## src/rtl/pe_alu_xbar.sv

```systemverilog
// CGRA compute tile: 4x4 operand crossbar -> registered two-operand ALU -> 2:1 output switch, configured by a 13-bit serial chain.
// Latency: ALU result registered (1 clk); crossbar, routes and output switch are combinational. No backpressure.
module pe_alu_xbar #(
    parameter int size = 32
) (
    input  logic            clk,
    input  logic            reset,
    input  logic            config_en,
    input  logic            config_in,
    output logic            config_out,
    input  logic [size-1:0] in0,
    input  logic [size-1:0] in1,
    input  logic [size-1:0] in2,
    output logic [size-1:0] out0,
    output logic [size-1:0] route0,
    output logic [size-1:0] route1
);

    logic [12:0]     cfg_q, cfg_d;
    logic [size-1:0] alu_q, alu_d;

    logic [3:0]      alu_op;
    logic            osel;
    logic [1:0]      xsel0, xsel1, xsel2, xsel3;
    logic [size-1:0] x_in [4];
    logic [size-1:0] alu_a, alu_b;
    logic [4:0]      sh;

    assign alu_op = cfg_q[3:0];
    assign osel   = cfg_q[4];
    assign xsel0  = cfg_q[6:5];
    assign xsel1  = cfg_q[8:7];
    assign xsel2  = cfg_q[10:9];
    assign xsel3  = cfg_q[12:11];

    // Slot 2 is the registered ALU result, so feedback never forms a comb loop.
    assign x_in[0] = in0;
    assign x_in[1] = in1;
    assign x_in[2] = alu_q;
    assign x_in[3] = in2;

    assign alu_a  = x_in[xsel0];
    assign alu_b  = x_in[xsel1];
    assign route0 = x_in[xsel2];
    assign route1 = x_in[xsel3];

    assign out0       = osel ? in2 : alu_q;
    assign config_out = cfg_q[12];
    assign sh         = alu_b[4:0];

    always_comb begin
        cfg_d = cfg_q;
        if (config_en) begin
            cfg_d = {cfg_q[11:0], config_in};
        end
    end

    always_comb begin
        alu_d = '0;
        case (alu_op)
            4'd0:  alu_d = alu_a + alu_b;
            4'd1:  alu_d = alu_a - alu_b;
            4'd2:  alu_d = alu_a * alu_b;
            4'd3:  alu_d = alu_a & alu_b;
            4'd4:  alu_d = alu_a | alu_b;
            4'd5:  alu_d = alu_a ^ alu_b;
            4'd6:  alu_d = alu_a << sh;
            4'd7:  alu_d = alu_a >> sh;
            4'd8:  alu_d = $unsigned($signed(alu_a) >>> sh);
            4'd9:  alu_d[0] = (alu_a == alu_b);
            4'd10: alu_d[0] = ($signed(alu_a) < $signed(alu_b));
            4'd11: alu_d[0] = (alu_a < alu_b);
            4'd12: alu_d = alu_a;
            4'd13: alu_d = alu_b;
            4'd14: alu_d = ($signed(alu_a) < $signed(alu_b)) ? alu_a : alu_b;
            4'd15: alu_d = ($signed(alu_a) > $signed(alu_b)) ? alu_a : alu_b;
            default: alu_d = '0;
        endcase
    end

    always_ff @(posedge clk) begin
        if (reset) begin
            cfg_q <= '0;
            alu_q <= '0;
        end else begin
            cfg_q <= cfg_d;
            alu_q <= alu_d;
        end
    end

endmodule

```

## config.mk

```make
export PLATFORM = ihp-sg13g2
export DESIGN_NAME = pe_alu_xbar
export DESIGN_NICKNAME = d
export VERILOG_FILES = /design/src/rtl/pe_alu_xbar.sv
export SDC_FILE = /design/constraint.sdc
export NUM_CORES = 2
export LEC_CHECK = 0
export ABC_CLOCK_PERIOD_IN_PS = 9690
export BUFFER_PORTS_ARGS = -buffer_cell sg13g2_buf_2
export CORE_UTILIZATION = 50
export CTS_CLUSTER_SIZE = 7
export DETAILED_ROUTE_END_ITERATION = 8
export HOLD_SLACK_MARGIN = 0.15
export PLACE_DENSITY = 0.66
export SLEW_MARGIN = 10
export SYNTH_ARGS = -nofsm -noshare
export SYNTH_HDL_FRONTEND = slang
export SYNTH_SLANG_ARGS = --single-unit
```

## constraint.sdc

```tcl
create_clock -name clk -period 9.69 [get_ports clk]
set_input_delay 0.4845 -clock clk [delete_from_list [all_inputs] [get_ports clk]]
set_output_delay 0.4845 -clock clk [all_outputs]
set_load 0.02 [all_outputs]
```

==> results.md <==
- Run status: completed
- Final GP Congestion: 0.678
- Crit share post-route: 0.717
- DIE WIDTH: 388 µm
- Post-CTS setup buffer count: 0
- Metal4 routed wirelength: ~19000 µm
- Slew HR: 0.723
- Initial cell density of the core: 0.503
- # diodes: 0
- Critical Path Max Stage Delay: roughly 0.40 ns
- Minimum clock period: 6.94 ns
- Number of port buffers: slightly below 200
- Core Util, Final: 0.505
- Register area share after synthesis: 0.0354
- GR Overflow Total: 0
- Via count: 39.8k
- Via count of the first global-routing pass: 37.1k
- Minimum hold slack: 0.323 ns
- Initial antenna violation count: 0
- Post-synthesis mux area share: 0.126
- Fmax: 144 MHz
- Max-cap violations: 0
- TritonCTS Sinks: 45
- Clock insertion delay at the later pin of the skew report: 0.17 ns
- Routed len/inst: 31.9 µm
- DRC: 0
- Drt pass-1 iters: 6
- Max IR drop VDD: 20.2 mV
- Max-slew violations: 0
- Cell Pwr Density: between 100 and 150 nW/µm²
- First-pass GRT wire length: 267000 µm
- WP data required: 9.73 ns
- XOR/XNOR Fraction of Synth Area: 0.232
- Largest net degree at the start of global routing: 9
- WL Metal3: 83100 µm
- Syn avg cell area: 11.0 µm²
- Die ar.: approximately 150000 µm²
- Hpwl dp: 156000 µm
- Most frequent cells in the layout: nand2_1 (1011), xnor2_1 (772), o21ai_1 (547)
- Starting DRT DRC Count: between 3k and 4k
- Ports: 197
- Core region area: 124000 µm²
- CTS clk-pin slew, worst paths: 0.03 ns
- Clock skew: ~0.004 ns
- Routed WL: 182000 µm
- Cts bufs inserted: 9
- Total GRT Usage: 0.152
- Antenna-violating nets left: 0
- FP Rows: 93
- Fillers: 7803
- Static Leak: 4.04 µW
- Critical path fanouts, max: 8
- TritonCTS clock tree: done
- Routed vias/inst: 6.96
- H-tree depth: 3
- Leading cell type in the layout, fill and taps excluded: nand2_1
- Mapped cell area: 62300 µm²
- Simple-gate share of the synthesized area: 0.285
- Final TNS setup: 0 ns
- Wl on Metal2: 78100 µm
- CP endpoint kind: register
- Largest family of logic cells by synthesized area: simple AND/OR/NAND/NOR gates
- Crit-path slowest cell: mux4_1
- Hold Crit Class: reg2reg
- Compound-Gate Fraction of Synth Area: 0.215
- Placed Cells: 5707
- Max-fanout violation count: 0
- Layout Cells excl Fill: 5719
- Most common cell on crit path: xnor2_1
- Synthesis-stage register bit count: 45
- # setup viols final: 0
- Layout area overhead: 0.352%
- RSZ-0062 raised after global routing: no
- Share of layout cells above drive strength 1: 0.0379
- Die Y: 388 µm
- Crit path launch type: register
- Post-CTS Resized: 0
- Multi-input logic area: about 54000 µm²
- Clk buf depth: 2
- Worst-Margin Slew: about 0.69 ns
- Num tapcells: 0
- Post-layout nets: a little under 6k
- Final Hold Fails: 0
- Worst EP arrival: between 6 and 7 ns
- Cts hold-fix bufs: 0
- Syn Inst Count: around 5.6k
- Post-synthesis cell type count: 39
- FF+latch area: between 2000 and 2500 µm²
- Power Total: 9070 µW
- CTS root buf: buf_16
- Kind of critical path: reg2reg
- YS warnings: 1
==> critical path, delay by kind of cell, from the launching register on <==
| family | cells | cell delay (ns) |
|---|---|---|
| muxes | 1 | 0.40 |
| xor gates and xnor gates | 10 | 1.65 |
| buffers and inverters | 6 | 1.47 |
| AOI/OAI and AO/OA | 13 | 1.89 |
| DFF | 1 | 0.35 |
| and+or+nand+nor | 7 | 1.03 |
==> report_power, final <==
| group | total [µW] | internal, µW | switching, µW |
|---|---|---|---|
| combinational | 8540 | 3230 | 5310 |
| sequential | 328 | 294 | 34.2 |
| clock | 209 | 136 | 69.8 |
| total | 9070 | 3660 | 5410 |
==> layout make-up <==
type,count,area share
clock buffers,9,0.00653
clock inverters,3,0.000261
inverters,149,0.0130
multi-input cells,4794,0.856
flip-flops and latches,45,0.0353
tie cells,45,0.00522
repair buffers,674,0.0839
==> flip-flops by register name (all words and copies together) (netlist names) <==
register,flops
cfg_q,13
alu_q,32
==> Yosys cell counts <==
cell type	number	share of area
nor3_2	1	0.00026
a221oi_1	102	0.024
or2_1	80	0.012
or4_1	1	0.00023
xor2_1	225	0.052
inv_1	148	0.013
nand4_1	76	0.013
a21oi_2	5	0.0012
dfrbpq_1	45	0.035
nand3_1	101	0.015
nor2b_1	64	0.0093
mux4_1	138	0.084
buf_1	472	0.055
buf_4	58	0.014
tiehi	1	0.00012
a21o_1	149	0.030
and4_1	18	0.0042
nand2_2	2	0.00035
a21oi_1	405	0.059
mux2_1	143	0.042
nor2_1	435	0.051
and3_1	25	0.0051
and3_2	1	0.00020
buf_8	23	0.0087
nor2_2	1	0.00017
nor4_2	1	0.00035
nor4_1	21	0.0037
buf_16	2	0.0015
nand3b_1	28	0.0057
or3_1	16	0.0033
buf_2	96	0.014
o21ai_1	547	0.080
nand2_1	1011	0.12
nor3_1	50	0.0073
a22oi_1	123	0.021
xnor2_1	772	0.18
inv_2	1	0.00012
and2_1	126	0.018
nand2b_1	127	0.018
==> logic make-up (layout without fill, tap and decap cells) <==
| family | count (synthesis) | after routing |
|---|---|---|
| DFF | 45 | 45 |
| AOI/OAI and AO/OA | 1331 | 1331 |
| and+or+nand+nor | 2185 | 2185 |
| other | 1 | 45 |
| buffers and inverters | 800 | 835 |
| xor gates and xnor gates | 997 | 997 |
| muxes | 281 | 281 |
==> through the flow <==
| step | worst slack, ns | area [µm²] |
|---|---|---|
| after global placement | 2.99 | 62100 |
| after detailed placement | 2.92 | 62100 |
| final | 2.75 | 62500 |
| after global routing | 2.26 | 62500 |
| after CTS | 2.88 | 62500 |
| after floorplan | 4.95 | 62600 |
==> path summary, 6_finish.rpt <==
kind	slack, ns	cells past startpoint	from	end
max	2.75	37	cfg_q[7]$_SDFFE_PP0P_	alu_q[31]$_SDFF_PP0_
min	0.32	2	cfg_q[4]$_SDFFE_PP0P_	cfg_q[4]$_SDFFE_PP0P_
max reg2reg	2.75	37	cfg_q[7]$_SDFFE_PP0P_	alu_q[31]$_SDFF_PP0_
min reg2reg	0.32	2	cfg_q[4]$_SDFFE_PP0P_	cfg_q[4]$_SDFFE_PP0P_
==> metal layers <==
metal	vias to the layer above	track usage	part of all wire
Metal1	19200	-	-
Metal2	18300	0.340	0.43
Metal3	2213	0.254	0.46
Metal4	143	0.0169	0.10
Metal5	-	0.00394	0.011
(Power assumes the default switching activity.)
